### src/rtl/agc_pkg.sv
// Shared AGC definitions, imported by the AGC controller and the gain actuator.
// Contents:
//   agc_state_e     - two-bit actuator FSM encoding (IDLE / SETTLE / DONE)
//   AGC_GAIN_*      - default gain-code width, rails and reset value
//   AGC_SETTLE_CYC  - default post-step hold-off length in cycles
//   AGC_REV_LIMIT   - default number of consecutive reversals that declare convergence
//   AGC_SAT_LIMIT   - default number of consecutive blocked requests that declare convergence
package agc_pkg;

    typedef enum logic [1:0] {
        ST_IDLE   = 2'd0,
        ST_SETTLE = 2'd1,
        ST_DONE   = 2'd2
    } agc_state_e;

    localparam int AGC_GAIN_W     = 5;
    localparam int AGC_GAIN_MIN   = 0;
    localparam int AGC_GAIN_MAX   = 31;
    localparam int AGC_GAIN_INIT  = 16;
    localparam int AGC_SETTLE_CYC = 8;
    localparam int AGC_REV_LIMIT  = 3;
    localparam int AGC_SAT_LIMIT  = 2;

endpackage : agc_pkg

### src/rtl/agc_gain_actuator_if.sv
// Controller <-> gain actuator link.
// Controller to actuator:
//   adjust      - high for the whole adjust phase of the controller
//   up_dn       - 1 = raise gain, 0 = lower gain; valid while adjust is high
//   restart     - synchronous clear of convergence state (gain_code is kept)
// Actuator to controller / analog front end:
//   gain_code   - registered gain setting
//   gain_update - one-cycle strobe, gain_code changed this cycle
//   settling    - high during the post-step hold-off
//   sat_hi      - gain_code is at the upper rail
//   sat_lo      - gain_code is at the lower rail
//   done        - sticky convergence flag
interface agc_gain_actuator_if #(
    parameter int GAIN_W = agc_pkg::AGC_GAIN_W
);
    logic              adjust;
    logic              up_dn;
    logic              restart;
    logic [GAIN_W-1:0] gain_code;
    logic              gain_update;
    logic              settling;
    logic              sat_hi;
    logic              sat_lo;
    logic              done;

    modport master (
        output adjust, up_dn, restart,
        input  gain_code, gain_update, settling, sat_hi, sat_lo, done
    );

    modport slave (
        input  adjust, up_dn, restart,
        output gain_code, gain_update, settling, sat_hi, sat_lo, done
    );
endinterface : agc_gain_actuator_if

### src/rtl/agc_sat_step.sv
// Combinational saturating +/-1 step of a gain code.
// Ports:
//   code_i    - current gain code
//   up_i      - 1 = step up, 0 = step down
//   code_o    - stepped code, clamped to [GAIN_MIN, GAIN_MAX]
//   blocked_o - the request pushed against a rail, so code_o == code_i
module agc_sat_step #(
    parameter int GAIN_W   = agc_pkg::AGC_GAIN_W,
    parameter int GAIN_MIN = agc_pkg::AGC_GAIN_MIN,
    parameter int GAIN_MAX = agc_pkg::AGC_GAIN_MAX
) (
    input  logic [GAIN_W-1:0] code_i,
    input  logic              up_i,
    output logic [GAIN_W-1:0] code_o,
    output logic              blocked_o
);
    localparam logic [GAIN_W-1:0] MIN_C = GAIN_W'(GAIN_MIN);
    localparam logic [GAIN_W-1:0] MAX_C = GAIN_W'(GAIN_MAX);

    // NOTE: every output gets a default before any branch so the block stays
    // purely combinational; a path that skips an assignment would infer a latch.
    always_comb begin
        code_o    = code_i;
        blocked_o = 1'b0;
        if (up_i) begin
            if (code_i >= MAX_C) blocked_o = 1'b1;
            else                 code_o    = code_i + 1'b1;
        end else begin
            if (code_i <= MIN_C) blocked_o = 1'b1;
            else                 code_o    = code_i - 1'b1;
        end
    end
endmodule : agc_sat_step

### src/rtl/agc_gain_actuator.sv
// AGC gain actuator: receiving end of the controller's adjust/up_dn link.
// Each rising edge of adjust (seen while idle) becomes one saturating gain step,
// followed by a SETTLE_CYC-cycle hold-off. Convergence (REV_LIMIT consecutive
// direction reversals, or SAT_LIMIT consecutive requests against a rail) freezes
// the gain and raises a sticky done until restart or reset.
// Ports:
//   clk    - system clock
//   RESETn - asynchronous active-low reset
//   bus    - slave side of agc_gain_actuator_if (adjust/up_dn/restart in,
//            gain_code/gain_update/settling/sat_hi/sat_lo/done out)
module agc_gain_actuator
    import agc_pkg::*;
#(
    parameter int GAIN_W     = AGC_GAIN_W,
    parameter int GAIN_MIN   = AGC_GAIN_MIN,
    parameter int GAIN_MAX   = AGC_GAIN_MAX,
    parameter int GAIN_INIT  = AGC_GAIN_INIT,
    parameter int SETTLE_CYC = AGC_SETTLE_CYC,
    parameter int REV_LIMIT  = AGC_REV_LIMIT,
    parameter int SAT_LIMIT  = AGC_SAT_LIMIT
) (
    input  logic               clk,
    input  logic               RESETn,
    agc_gain_actuator_if.slave bus
);
    localparam int REV_W = $clog2(REV_LIMIT + 1);
    localparam int SAT_W = $clog2(SAT_LIMIT + 1);
    localparam int SET_W = 4;

    localparam logic [GAIN_W-1:0] INIT_C    = GAIN_W'(GAIN_INIT);
    localparam logic [GAIN_W-1:0] MIN_C     = GAIN_W'(GAIN_MIN);
    localparam logic [GAIN_W-1:0] MAX_C     = GAIN_W'(GAIN_MAX);
    localparam logic [REV_W-1:0]  REV_MAX   = REV_W'(REV_LIMIT);
    localparam logic [SAT_W-1:0]  SAT_MAX   = SAT_W'(SAT_LIMIT);
    localparam logic [SET_W-1:0]  SET_START = SET_W'(SETTLE_CYC - 1);

    agc_state_e        state_q, state_d;
    logic              adj_q;
    logic [GAIN_W-1:0] gain_q, gain_d;
    logic              upd_q, upd_d;
    logic [SET_W-1:0]  settle_q, settle_d;
    logic [REV_W-1:0]  rev_q, rev_d;
    logic [SAT_W-1:0]  sat_q, sat_d;
    logic              have_dir_q, have_dir_d;
    logic              last_dir_q, last_dir_d;

    logic              rise;
    logic [GAIN_W-1:0] stepped;
    logic              blocked;

    // adj_q is cleared by reset, so adjust already high right after reset is a rise.
    assign rise = bus.adjust & ~adj_q;

    agc_sat_step #(
        .GAIN_W   (GAIN_W),
        .GAIN_MIN (GAIN_MIN),
        .GAIN_MAX (GAIN_MAX)
    ) u_sat_step (
        .code_i    (gain_q),
        .up_i      (bus.up_dn),
        .code_o    (stepped),
        .blocked_o (blocked)
    );

    always_comb begin
        state_d    = state_q;
        gain_d     = gain_q;
        upd_d      = 1'b0;
        settle_d   = settle_q;
        rev_d      = rev_q;
        sat_d      = sat_q;
        have_dir_d = have_dir_q;
        last_dir_d = last_dir_q;

        if (bus.restart) begin
            // restart wins over a simultaneous rise: no step this cycle.
            state_d    = ST_IDLE;
            rev_d      = '0;
            sat_d      = '0;
            have_dir_d = 1'b0;
        end else begin
            unique case (state_q)
                ST_IDLE: begin
                    if (rise) begin
                        if (have_dir_q && (bus.up_dn != last_dir_q))
                            rev_d = (rev_q == REV_MAX) ? rev_q : rev_q + 1'b1;
                        else
                            rev_d = '0;
                        if (blocked)
                            sat_d = (sat_q == SAT_MAX) ? sat_q : sat_q + 1'b1;
                        else
                            sat_d = '0;
                        last_dir_d = bus.up_dn;
                        have_dir_d = 1'b1;

                        // The converging request itself does not move the gain.
                        if ((rev_d >= REV_MAX) || (sat_d >= SAT_MAX)) begin
                            state_d = ST_DONE;
                        end else begin
                            gain_d   = stepped;
                            upd_d    = ~blocked;
                            settle_d = SET_START;
                            state_d  = ST_SETTLE;
                        end
                    end
                end
                ST_SETTLE: begin
                    // Counter runs SETTLE_CYC-1 .. 0, i.e. SETTLE_CYC cycles in this state.
                    if (settle_q == '0) state_d  = ST_IDLE;
                    else                settle_d = settle_q - 1'b1;
                end
                ST_DONE: begin
                    state_d = ST_DONE;
                end
                default: begin
                    state_d = ST_IDLE;
                end
            endcase
        end
    end

    // NOTE: state registers use non-blocking assignments so every flop samples
    // the pre-edge value of the others, independent of block evaluation order.
    always_ff @(posedge clk or negedge RESETn) begin
        if (!RESETn) begin
            state_q    <= ST_IDLE;
            adj_q      <= 1'b0;
            gain_q     <= INIT_C;
            upd_q      <= 1'b0;
            settle_q   <= '0;
            rev_q      <= '0;
            sat_q      <= '0;
            have_dir_q <= 1'b0;
            last_dir_q <= 1'b0;
        end else begin
            state_q    <= state_d;
            adj_q      <= bus.adjust;
            gain_q     <= gain_d;
            upd_q      <= upd_d;
            settle_q   <= settle_d;
            rev_q      <= rev_d;
            sat_q      <= sat_d;
            have_dir_q <= have_dir_d;
            last_dir_q <= last_dir_d;
        end
    end

    assign bus.gain_code   = gain_q;
    assign bus.gain_update = upd_q;
    assign bus.settling    = (state_q == ST_SETTLE);
    assign bus.done        = (state_q == ST_DONE);
    assign bus.sat_hi      = (gain_q == MAX_C);
    assign bus.sat_lo      = (gain_q == MIN_C);

endmodule : agc_gain_actuator

### src/flat_wrapper.sv
// flat-port wrapper written by rule: the top's interface ports become plain ports
module agc_gain_actuator_flat import agc_pkg::*;
#(
    parameter int GAIN_W     = AGC_GAIN_W,
    parameter int GAIN_MIN   = AGC_GAIN_MIN,
    parameter int GAIN_MAX   = AGC_GAIN_MAX,
    parameter int GAIN_INIT  = AGC_GAIN_INIT,
    parameter int SETTLE_CYC = AGC_SETTLE_CYC,
    parameter int REV_LIMIT  = AGC_REV_LIMIT,
    parameter int SAT_LIMIT  = AGC_SAT_LIMIT
)
  (clk, RESETn, bus_adjust, bus_up_dn, bus_restart, bus_gain_code, bus_gain_update, bus_settling, bus_sat_hi, bus_sat_lo, bus_done);
  agc_gain_actuator_if #(.GAIN_W(GAIN_W)) bus_i ();
  input  logic clk;
  input  logic RESETn;
  input wire logic [$bits(bus_i.adjust)-1:0] bus_adjust;
  input wire logic [$bits(bus_i.up_dn)-1:0] bus_up_dn;
  input wire logic [$bits(bus_i.restart)-1:0] bus_restart;
  output wire logic [$bits(bus_i.gain_code)-1:0] bus_gain_code;
  output wire logic [$bits(bus_i.gain_update)-1:0] bus_gain_update;
  output wire logic [$bits(bus_i.settling)-1:0] bus_settling;
  output wire logic [$bits(bus_i.sat_hi)-1:0] bus_sat_hi;
  output wire logic [$bits(bus_i.sat_lo)-1:0] bus_sat_lo;
  output wire logic [$bits(bus_i.done)-1:0] bus_done;
  assign bus_i.adjust = bus_adjust;
  assign bus_i.up_dn = bus_up_dn;
  assign bus_i.restart = bus_restart;
  assign bus_gain_code = bus_i.gain_code;
  assign bus_gain_update = bus_i.gain_update;
  assign bus_settling = bus_i.settling;
  assign bus_sat_hi = bus_i.sat_hi;
  assign bus_sat_lo = bus_i.sat_lo;
  assign bus_done = bus_i.done;
  agc_gain_actuator #(.GAIN_W(GAIN_W), .GAIN_MIN(GAIN_MIN), .GAIN_MAX(GAIN_MAX), .GAIN_INIT(GAIN_INIT), .SETTLE_CYC(SETTLE_CYC), .REV_LIMIT(REV_LIMIT), .SAT_LIMIT(SAT_LIMIT)) u_core (.clk(clk), .RESETn(RESETn), .bus(bus_i));
endmodule
### config.mk
export PLATFORM = asap7
export DESIGN_NAME = agc_gain_actuator_flat
export DESIGN_NICKNAME = d
export VERILOG_FILES = /design/src/rtl/agc_pkg.sv /design/src/rtl/agc_gain_actuator_if.sv /design/src/rtl/agc_sat_step.sv /design/src/rtl/agc_gain_actuator.sv /design/src/flat_wrapper.sv
export SDC_FILE = /design/constraint.sdc
export NUM_CORES = 1
export LEC_CHECK = 0
export BUFFER_PORTS_ARGS = -buffer_cell BUFx2_ASAP7_75t_R
export CORE_MARGIN = 1
export CORE_UTILIZATION = 25
export CORNER = TC
export DETAILED_ROUTE_END_ITERATION = 8
export GPL_TIMING_DRIVEN = 0
export PLACE_DENSITY = 0.44
export SLEW_MARGIN = 25
export SYNTH_ARGS = -nofsm -noshare
export SYNTH_HDL_FRONTEND = slang
export SYNTH_SLANG_ARGS = --single-unit
### constraint.sdc
# times in ps, capacitances in fF
create_clock -name clk -period 269 [get_ports clk]
set_clock_uncertainty 20 [all_clocks]
set_input_delay 53.8 -clock clk [delete_from_list [all_inputs] [get_ports clk]]
set_output_delay 53.8 -clock clk [all_outputs]
set_load 2 [all_outputs]
### asap7_excerpts/config.mk
# Some lines of asap7/config.mk
# A value set with ?= is a default, which the design's own settings replace.
export DONT_USE_CELLS          = *x1p*_ASAP7* *xp*_ASAP7*
export DONT_USE_CELLS          += SDF* ICG*
export MIN_ROUTING_LAYER       ?= M2
export MIN_CLK_ROUTING_LAYER   ?= M4
export MAX_ROUTING_LAYER       ?= M7
### asap7_excerpts/tech.lef
# Some lines of asap7/lef/asap7_tech_1x_201209.lef
LAYER M2
  TYPE ROUTING ;
  DIRECTION HORIZONTAL ;
  WIDTH 0.018 ;
  PITCH 0.045 0.036 ;
END M2
LAYER M3
  TYPE ROUTING ;
  DIRECTION VERTICAL ;
  PITCH 0.036 ;
  WIDTH 0.018 ;
END M3
LAYER M4
  TYPE ROUTING ;
  DIRECTION HORIZONTAL ;
  PITCH 0.048 ;
  WIDTH 0.024 ;
END M4
LAYER M5
  TYPE ROUTING ;
  DIRECTION VERTICAL ;
  PITCH 0.048 ;
  WIDTH 0.024 ;
END M5
LAYER M6
  TYPE ROUTING ;
  DIRECTION HORIZONTAL ;
  PITCH 0.064 ;
  WIDTH 0.032 ;
END M6
LAYER M7
  TYPE ROUTING ;
  DIRECTION VERTICAL ;
  PITCH 0.064 ;
  WIDTH 0.032 ;
  TYPE ROUTING ;
  DIRECTION VERTICAL ;
END M7
# Some lines of asap7/lef/asap7sc7p5t_28_R_1x_220121a.lef
SITE asap7sc7p5t
  CLASS CORE ;
  SIZE 0.054 BY 0.270 ;
END asap7sc7p5t
### asap7_excerpts/setRC.tcl
# Some lines of asap7/setRC.tcl
# Resistance in kohm and capacitance in fF, per um of wire. Final timing uses extracted values instead.
set_layer_rc -layer M2 -resistance 4.62311E-02 -capacitance 1.84542E-01
set_layer_rc -layer M3 -resistance 3.63251E-02 -capacitance 1.53955E-01
set_layer_rc -layer M4 -resistance 2.03083E-02 -capacitance 1.89434E-01
set_layer_rc -layer M5 -resistance 1.93005E-02 -capacitance 1.71593E-01
set_layer_rc -layer M6 -resistance 1.18619E-02 -capacitance 1.76146E-01
set_layer_rc -layer M7 -resistance 1.25311E-02 -capacitance 1.47030E-01
set_wire_rc -signal -resistance 3.23151E-02 -capacitance 1.73323E-01
set_wire_rc -clock -resistance 5.13971E-02 -capacitance 1.44549E-01
### asap7_excerpts/cells.lib
/* An excerpt, not the whole library; the values are those that the flow read. Cells: for some kinds
   of gate, the type with the most instances after synthesis of the first run. Some cells of the
   worst setup path after synthesis of the first run are included. Delay tables are given for some
   arcs of that path, cut to the rows and columns near its slews and loads. Of an arc's conditions,
   only those that set its delay on the path are kept. Units and nominal conditions, the same in
   each file, are given once. Other cells, attributes and tables are omitted. */
/* asap7/lib/NLDM/asap7sc7p5t_AO_RVT_TT_nldm_211120.lib.gz */
library (asap7sc7p5t_AO_RVT_TT_nldm_211120) {
  delay_model : table_lookup;
  capacitive_load_unit (1,ff);
  leakage_power_unit : "1pW";
  time_unit : "1ps";
  voltage_unit : "1V";
  nom_temperature : 25;
  nom_voltage : 0.7;
  operating_conditions (PVT_0P7V_25C) {
    process : 1;
    temperature : 25;
    voltage : 0.7;
  }
  lu_table_template (delay_template_7x7_x1) {
    variable_1 : input_net_transition;
    variable_2 : total_output_net_capacitance;
  }
  cell (AO32x2_ASAP7_75t_R) {
    area : 0.13122;
    pin (Y) {
      direction : output;
      function : "(A1 * A2 * A3) + (B1 * B2)";
      timing () {
        related_pin : "A3";
        timing_sense : positive_unate;
        timing_type : combinational;
        when : "(A1 * A2 * B1 * !B2)";
        cell_fall (delay_template_7x7_x1) {
          index_1 ("10, 20");
          index_2 ("2.88, 5.76");
          values ( \
            "42.5124, 48.9988", \
            "45.1807, 51.6624" \
          );
        }
      }
    }
    pin (A1) {
      direction : input;
      capacitance : 0.508399;
    }
    pin (A2) {
      direction : input;
      capacitance : 0.416656;
    }
    pin (A3) {
      direction : input;
      capacitance : 0.463995;
    }
    pin (B1) {
      direction : input;
      capacitance : 0.444464;
    }
    pin (B2) {
      direction : input;
      capacitance : 0.401344;
    }
  }
  cell (AOI21x1_ASAP7_75t_R) {
    area : 0.11664;
    leakage_power () {
      value : 126.959;
    }
    pin (Y) {
      direction : output;
      function : "(!A1 * !B) + (!A2 * !B)";
    }
    pin (A1) {
      direction : input;
      capacitance : 1.11252;
    }
    pin (A2) {
      direction : input;
      capacitance : 0.963289;
    }
    pin (B) {
      direction : input;
      capacitance : 1.13437;
    }
  }
}
/* asap7/lib/NLDM/asap7sc7p5t_INVBUF_RVT_TT_nldm_220122.lib.gz */
library (asap7sc7p5t_INVBUF_RVT_TT_nldm_211120) {
  cell (INVx1_ASAP7_75t_R) {
    area : 0.04374;
    leakage_power () {
      value : 51.1588;
    }
    pin (Y) {
      direction : output;
      function : "!A";
    }
    pin (A) {
      direction : input;
      capacitance : 0.619928;
    }
  }
}
/* asap7/lib/NLDM/asap7sc7p5t_SEQ_RVT_TT_nldm_220123.lib */
library (asap7sc7p5t_SEQ_RVT_TT_nldm_220123) {
  lu_table_template (delay_template_7x7) {
    variable_1 : input_net_transition;
    variable_2 : total_output_net_capacitance;
  }
  cell (DFFASRHQNx1_ASAP7_75t_R) {
    area : 0.37908;
    leakage_power () {
      value : 288.555;
    }
    pin (QN) {
      direction : output;
      function : "IQN";
      timing () {
        related_pin : "CLK";
        timing_sense : non_unate;
        timing_type : rising_edge;
        cell_fall (delay_template_7x7) {
          index_1 ("5, 10");
          index_2 ("2.88, 5.76, 11.52");
          values ( \
            "67.2161, 80.6453, 102.26", \
            "68.9454, 82.3745, 103.994" \
          );
        }
      }
    }
    pin (CLK) {
      direction : input;
      capacitance : 0.462899;
    }
    pin (D) {
      direction : input;
      capacitance : 0.561679;
    }
    pin (RESETN) {
      direction : input;
      capacitance : 0.73979;
    }
    pin (SETN) {
      direction : input;
      capacitance : 1.07945;
    }
    ff (IQN,IQNN) {
      clear : "!SETN";
      clocked_on : "CLK";
      next_state : "!D";
      preset : "!RESETN";
    }
  }
}
/* asap7/lib/NLDM/asap7sc7p5t_SIMPLE_RVT_TT_nldm_211120.lib.gz */
library (asap7sc7p5t_SIMPLE_RVT_TT_nldm_211120) {
  lu_table_template (delay_template_7x7_x1) {
    variable_1 : input_net_transition;
    variable_2 : total_output_net_capacitance;
  }
  cell (AND2x2_ASAP7_75t_R) {
    area : 0.08748;
    leakage_power () {
      value : 149.786;
    }
    pin (Y) {
      direction : output;
      function : "(A * B)";
    }
    pin (A) {
      direction : input;
      capacitance : 0.483326;
    }
    pin (B) {
      direction : input;
      capacitance : 0.526322;
    }
  }
  cell (OR3x1_ASAP7_75t_R) {
    area : 0.08748;
    pin (Y) {
      direction : output;
      function : "(A) + (B) + (C)";
      timing () {
        related_pin : "B";
        timing_sense : positive_unate;
        timing_type : combinational;
        cell_fall (delay_template_7x7_x1) {
          index_1 ("40, 80");
          index_2 ("0.72, 1.44");
          values ( \
            "35.4464, 39.0772", \
            "42.1911, 46.0072" \
          );
        }
      }
    }
    pin (A) {
      direction : input;
      capacitance : 0.591509;
    }
    pin (B) {
      direction : input;
      capacitance : 0.553062;
    }
    pin (C) {
      direction : input;
      capacitance : 0.553348;
    }
  }
  cell (OR4x1_ASAP7_75t_R) {
    area : 0.10206;
    pin (Y) {
      direction : output;
      function : "(A) + (B) + (C) + (D)";
      timing () {
        related_pin : "D";
        timing_sense : positive_unate;
        timing_type : combinational;
        cell_fall (delay_template_7x7_x1) {
          index_1 ("10, 20");
          index_2 ("1.44, 2.88");
          values ( \
            "41.7428, 48.3407", \
            "43.6281, 50.2253" \
          );
        }
      }
    }
    pin (A) {
      direction : input;
      capacitance : 0.596175;
    }
    pin (B) {
      direction : input;
      capacitance : 0.551855;
    }
    pin (C) {
      direction : input;
      capacitance : 0.547777;
    }
    pin (D) {
      direction : input;
      capacitance : 0.567232;
    }
  }
}
Use of the excerpt's cells after synthesis of the first run
{ "synth_cells_by_type": {"columns": ["cell_type", "count", "area_um2"], "rows": [
  ["DFFASRHQNx1", 19, 7.203],
  ["INVx1", 14, 0.612],
  ["AND2x2", 8, 0.700],
  ["AOI21x1", 6, 0.700],
  ["OR3x1", 4, 0.350],
  ["OR4x1", 2, 0.204],
  ["AO32x2", 1, 0.131],
  ["other types (23)", 56, 6.080],
  ["total", 110, 15.980]
]} }

Slew, load and delay along the worst setup path after synthesis of the first run
No wires, ideal clock.
{ "synth_launch": {"kind": "register -> register", "launch_clk_at_ps": 0.0} }
{ "synth_path_arcs": {"columns": ["cell_type", "pins", "edge_in_out", "input_slew_ps", "fanout", "output_load_fF", "cell_delay_ps"], "rows": [
  ["DFFASRHQNx1", "CLK to QN", "rise to fall", 0.0, 8, 6.77, 82.7],
  ["OR3x1", "B to Y", "fall to fall", 62.7, 2, 1.12, 41.3],
  ["OR4x1", "D to Y", "fall to fall", 15.8, 3, 2.10, 45.9],
  ["AO21x1", "A2 to Y", "fall to fall", 24.1, 2, 1.57, 27.9],
  ["AO32x2", "A3 to Y", "fall to fall", 15.6, 5, 3.23, 44.8],
  ["AOI21x1", "A1 to Y", "fall to rise", 20.8, 1, 0.56, 12.5]
]} }
{ "synth_path_end": {"arrival_ps": 255.1, "t_required_ps": 222.6, "slack_ps": -32.5} }

==> impl_results.md, run 1 <==
* Crit path max fanout at 2
* DR vias/cell at 5.21
* Drt initial violations at 30
* Most frequent cells in the layout: BUFx3 (19), DFFASRHQNx1 (19), TIEHIx1 (19)
* GRT Util Overall at 0.0416
* Antenna Cells at 0
* Top cell type's share of synthesized area at 0.451
* Antenna violation net count after detailed routing at 0
* Mean post-synth cell area at 0.145 µm²
* Setup ws final at -17.8 ps
* Peak supply drop at 2.79 mV
* Clock buffer depth at 2
* Max-slew violation count at 0
* Chip Height at 9.99 µm
* CTS tree: done
* Fin crit share at 1.07
* Largest net degree at the start of global routing at 20
* Logic pwr share at 0.549
* Fmax at 3490 MHz
* Die X at 9.99 µm
* Nets at 178
* Hold Slack at 6.44 ps
* Area leader, netlist: DFFASRHQNx1
* Fin. Hold Viols at 0
* Worst min path class: in2async
* Failing checks: negative setup slack
* Final Util at 0.366
* Leak Pwr at 17.8 nW
* Std-Cell Rows at 29
* Slowest cell on crit path: DFFASRHQNx1
* Worst path max stage delay at 72 ps
* Min cycle time layout at 287 ps
* Status: complete, but fails checks
* Cells after Synth at 110
* Pre-Repair DR Iteration Count at 2
* CTS Sinks at 19
* Most used cell, CP: OR3x1
* HPWL after DPL at 221 µm
* Crit end category: output pin
* Via Count at 1192
* Initial Util at 0.257
* CP arrival at 213 ps
* Post-DP Area at 19.5 µm²
* Worst-path clk slew at 35 ps
* Pwr dens at 15500 nW/µm²
* Synth area leaders: DFFASRHQNx1 (45%), AND2x2 (4.4%), AOI21x1 (4.4%), INVx1 (3.8%), OA21x2 (3.8%)
* DRC violations left at 0
* RSZ-0062 raised after global routing: true
* I/O Buffers at 13
* IO Pins at 15
* Drt wl/cell at 1.40 µm
* Critical path buffers and inverters at 2
* Vias in the first global route at 1153
* Worst-Skew Late Latency at 47 ps
* Setup_tns at -105 ps
* Power Internal at 0.000220 W
* Grt ovf at 0
* H-tree depth at 1
* Area growth syn-to-layout at 42.5%
* Worst path cell trace: OR3x1, OR3x1, INVx1, BUFx3
* GPL Wtd Cong at 0.542
* CTS root buf: BUFx2
* Register area share after synthesis at 0.451
* Sequential power share at 0.331
* Top delay family on crit path: flip-flops
* Share of cells above drive strength 1 at 0.462
* Slew headroom at 0.727
* Critical path class: reg2out
* First-pass GRT wire length at 531 µm
* FF+latch count, synth at 19
* R2r worst-path depth at 7
* Startpoint Class: register
* Final WL at 320 µm
* Required @ worst endpoint at 195 ps
* Reg2reg end: u_core.bus.gain_code[4]
* # setup viols final at 12
* Max_cap viols at 0
* Total die area at 99.9 µm²
* CTS buffer count at 3
* Yosys warns at 1
* Synthesized area at 16.0 µm²
* Core Area at 62.2 µm²
* Post-layout instance area at 22.8 µm²
* R2R setup slack at -11 ps
* Slew @ Worst Pin at 87.5 ps
* Count of cell types in the netlist at 30
* FF-to-FF Start: u_core.bus.gain_code[0]
* Switching power total at 0.000133 W
* Switching share of power at 0.376
* Setup WS pre-CTS at -46.8 ps
* Clk network pwr share at 0.120
[power by group through the flow]
stage                     Combinational, W   Clock, W  Sequential, W
after floorplan                  0.0000925          0       0.000128
after global placement            0.000115          0       0.000132
after detailed placement          0.000117          0       0.000132
after CTS                         0.000163  0.0000433       0.000117
after global routing              0.000201  0.0000458       0.000119
final                             0.000194  0.0000422       0.000117
[final cells by class]
cell class | count | area (µm²)
Sequential cell | 19 | 7.20
Buffer | 3 | 0.365
Tap cell | 58 | 1.69
Multi-Input combinational cell | 71 | 7.80
Tie cell | 19 | 0.831
Timing Repair Buffer | 39 | 3.78
Fill cell | 337 | 39.4
Inverter | 16 | 0.816
Clock buffer | 4 | 0.292
[metal layers]
layer / wire length, µm / vias to the layer above / global-route usage / share of wire
M1: - / 468 / - / -
M3: 166 / 28 / 0.0855 / 0.52
M7: 0 / - / 0 / 0
M6: 0 / 0 / 0 / 0
M4: 8 / 15 / 0.00822 / 0.025
M5: 15 / 0 / 0.0184 / 0.047
M2: 129 / 681 / 0.0894 / 0.40
[logic make-up (layout without fill, tap and decap cells)]
group,Yosys count,count (layout),synth area share
simple gates,38,38,0.219
fa+ha+maj,1,1,0.0128
other cells,1,19,0.00274
buf+inv,19,62,0.0693
compound gates,26,26,0.182
flops,19,19,0.451
xor+xnor,6,6,0.0630
[stage by stage]
stage | cells | power [W]
4_1_cts | 222 | 0.000323
5_1_grt | 229 | 0.000366
3_3_place_gp | 199 | 0.000247
2_1_floorplan | 128 | 0.000220
6_report | 229 | 0.000352
3_5_place_dp | 199 | 0.000249
[synth_stat cells (all sizes together)]
cell,instances
AND2,8
AND3,4
AND4,5
AND5,1
AO21,7
AO32,2
AOI21,6
AOI211,2
BUF,3
DFFASRHQN,19
FA,1
INV,16
NAND2,6
NOR2,6
OA21,6
OA211,3
OR2,1
OR3,4
OR4,2
OR5,1
TIEHI,1
XNOR2,5
XOR2,1
[worst max-delay path by stage]
stage	from	end	slack [ps]	cells after the start
after global routing	u_core.bus.gain_code[1]	bus_sat_hi	-29	4
after CTS	u_core.state_q[1]	u_core.bus.gain_code[4]	-21	6
after global placement	u_core.bus.gain_code[1]	u_core.settle_q[3]	-47	5
final	u_core.bus.gain_code[1]	bus_sat_hi	-18	4
after floorplan	u_core.bus.gain_code[1]	u_core.settle_q[3]	-27	5
after detailed placement	u_core.bus.gain_code[1]	u_core.settle_q[3]	-47	5
[timing repair]
action                                 in CTS  in global routing
endpoints found under the hold margin      21                  0
pin swaps                                  10                 10
resized for setup                           7                 17
hold buffers                                4                  0
setup buffers                              15                  7
setup endpoints to repair                  15                 17
cloned                                      0                  0
[sequential cells by signal, indices dropped and copies added, names as in the netlist]
name	flops
u_core.bus.gain_code	5
u_core.settle_q	4
u_core.rev_q	2
u_core.sat_q	2
u_core.state_q	2
u_core.adj_q	1
u_core.bus.gain_update	1
u_core.have_dir_q	1
u_core.last_dir_q	1
Note: power is estimated with default switching activity, not from simulation.
==> run 2: changes to the inputs <==
Settings changed: SKIP_LAST_GASP set to 1.
==> run 2 against run 1 <==
The flow still finishes with violations (negative setup slack). Sequential share of layout area is 0.081 points higher. Global-route usage about the same. Non-clock buffer count unchanged. Routed wire length unchanged. Core utilization is 0.094 points lower. Power fell by 0.10%. Final cell count did not move. Clock power hardly changed. Via count rose by 0.34%. Count of clock-buffer cells in the layout did not move. Sequential power barely moved. Largest cell class unchanged.
==> impl_results.md, run 2 (same netlist as run 1, synthesis figures left out) <==
* DRC violations left at 0 (unchanged)
* CTS root buf: BUFx2
* Setup_tns at -106 ps (-0.786 ps)
* Wire length on M3 at 166 µm (unchanged)
* Share of cells above drive strength 1 at 0.462 (unchanged)
* Pre-Repair DR Iteration Count at 2 (unchanged)
* Commonest non-fill, non-tap cell in the layout: BUFx3
* CP arrival at 213 ps (about the same)
* IO Pins at 15 (unchanged)
* Slew @ Worst Pin at 87.5 ps (-0.00140 ps)
* M2 Wirelength at 130 µm (+0.78%)
* Core Area at 62.2 µm² (unchanged)
* Worst-path clk slew at 35 ps (about the same)
* H-tree depth at 1 (unchanged)
* Antenna Cells at 0 (unchanged)
* Drt initial violations at 30 (unchanged)
* Drt wl/cell at 1.40 µm (unchanged)
* Critical path class: reg2out
* Reg2reg end: u_core.bus.gain_code[4]
* Peak supply drop at 2.79 mV (about the same)
* Std-Cell Rows at 29 (unchanged)
* Die X at 9.99 µm (unchanged)
* Setup ws final at -17.8 ps (-0.000300 ps)
* Startpoint Class: register
* Worst min path class: in2async
* Total die area at 99.9 µm² (unchanged)
* CTS buffer count at 3 (unchanged)
* FF-to-FF Start: u_core.bus.gain_code[0]
* R2r worst-path depth at 7 (unchanged)
* Chip Height at 9.99 µm (unchanged)
* Fmax at 3490 MHz (unchanged)
* Largest net degree at the start of global routing at 20 (unchanged)
* Number of fill cells in the layout at 338 (+0.30%)
* R2R setup slack at -11 ps (about the same)
* GRT Util Overall at 0.0415 (-0.0000723)
* Clock buffer depth at 2 (unchanged)
* First-pass GRT wire length at 530 µm (-0.19%)
* CTS tree: done
* Min cycle time layout at 287 ps (+0.000300 ps)
* Crit end category: output pin
* Initial Util at 0.257 (unchanged)
* Pwr dens at 15500 nW/µm² (+0.15%)
* Antenna violation net count after detailed routing at 0 (unchanged)
* Post-DP Area at 19.5 µm² (unchanged)
* Post-layout instance area at 22.7 µm² (-0.26%)
* HPWL after DPL at 221 µm (unchanged)
* Required @ worst endpoint at 195 ps (about the same)
* Fin crit share at 1.07 (about the same)
* Failing checks: negative setup slack
* Vias in the first global route at 1155 (+0.17%)
* Fin. Hold Viols at 0 (unchanged)
* Via Count at 1196 (+0.34%)
* Slew headroom at 0.727 (about the same)
* Setup WS pre-CTS at -46.8 ps (unchanged)
* Crit path max fanout at 2 (unchanged)
* DR vias/cell at 5.22 (+0.34%)
* CTS Sinks at 19 (unchanged)
* GPL Wtd Cong at 0.542 (unchanged)
* Leak Pwr at 17.7 nW (-0.82%)
* Area growth syn-to-layout at 42.2%
* Nets at 178 (unchanged)
* Most frequent cells in the layout: BUFx3 (20), DFFASRHQNx1 (19), TIEHIx1 (19)
* Status: complete, but fails checks
* Final WL at 320 µm (unchanged)
* Worst Setup EP: bus_sat_hi
* Worst-Skew Late Latency at 47 ps (about the same)
* # setup viols final at 12 (unchanged)
* Max-slew violation count at 0 (unchanged)
* I/O Buffers at 13 (unchanged)
* RSZ-0062 raised after global routing: true
* DR WL M4 at 8 µm (unchanged)
* Largest register FFs at 5 (unchanged)
* Grt ovf at 0 (unchanged)
* Critical path startpoint: u_core.bus.gain_code[1]
* Max_cap viols at 0 (unchanged)
[run 2: cell count changes in the layout (fill, tap and decap cells not counted)]
cell / change
BUFx6f: -1
BUFx3: +1
[run 2: cell type report]
type | count | area (µm²) | share of cell area
Buffer | 3 | 0.365 | 0.0160
Multi-Input combinational cell | 71 | 7.80 | 0.343
Inverter | 16 | 0.816 | 0.0359
Tap cell | 58 | 1.69 | 0.0745
Timing Repair Buffer | 39 | 3.72 | 0.164
Clock buffer | 4 | 0.292 | 0.0128
Tie cell | 19 | 0.831 | 0.0366
Sequential cell | 19 | 7.20 | 0.317
[run 2: worst max-delay path: stages (launching register included)]
cell,delay (ps)
DFFASRHQNx1,72
OR3x1,38
OR3x1,29
INVx1,9
BUFx3,18
[run 2: worst min-delay path by stage]
stage / end / startpoint / slack, ps
2_1_floorplan: u_core.bus.gain_code[4] / RESETn / 7
3_3_place_gp: u_core.settle_q[3] / u_core.settle_q[3] / 35
3_5_place_dp: u_core.settle_q[3] / u_core.settle_q[3] / 35
4_1_cts: u_core.settle_q[2] / RESETn / 8
5_1_grt: u_core.settle_q[2] / RESETn / 7
6_report: u_core.settle_q[2] / RESETn / 6
[run 2: routing by layer]
metal	share of wire	track usage
M7	0	0
M6	0	0
M5	0.047	0.0184
M4	0.025	0.00822
M3	0.52	0.0855
M2	0.41	0.0890
[run 2: timing repair]
action | in CTS | in global routing
hold buffers | 4 | 0
resized for setup | 5 | 18
setup buffers | 15 | 7
setup endpoints to repair | 15 | 17
gates cloned | 0 | 0
pin swaps | 9 | 11
endpoints found under the hold margin | 21 | 0
[run 2: report_power, final]
part           internal (W)  switching, W  total (W)  leakage, nW
clock network     0.0000152     0.0000270  0.0000422        0.273
registers         0.0000945     0.0000222   0.000117         3.14
logic              0.000110     0.0000835   0.000193         14.3
[run 2: per-stage QoR]
stage,power [W],utilization,hold slack (ps),instances
2_1_floorplan,0.000220,-,7.13,128
3_3_place_gp,0.000247,0.313,35.0,199
3_5_place_dp,0.000249,0.313,35.4,199
4_1_cts,0.000322,0.346,8.23,222
5_1_grt,0.000366,0.365,7.39,229
6_report,0.000352,0.365,6.43,229
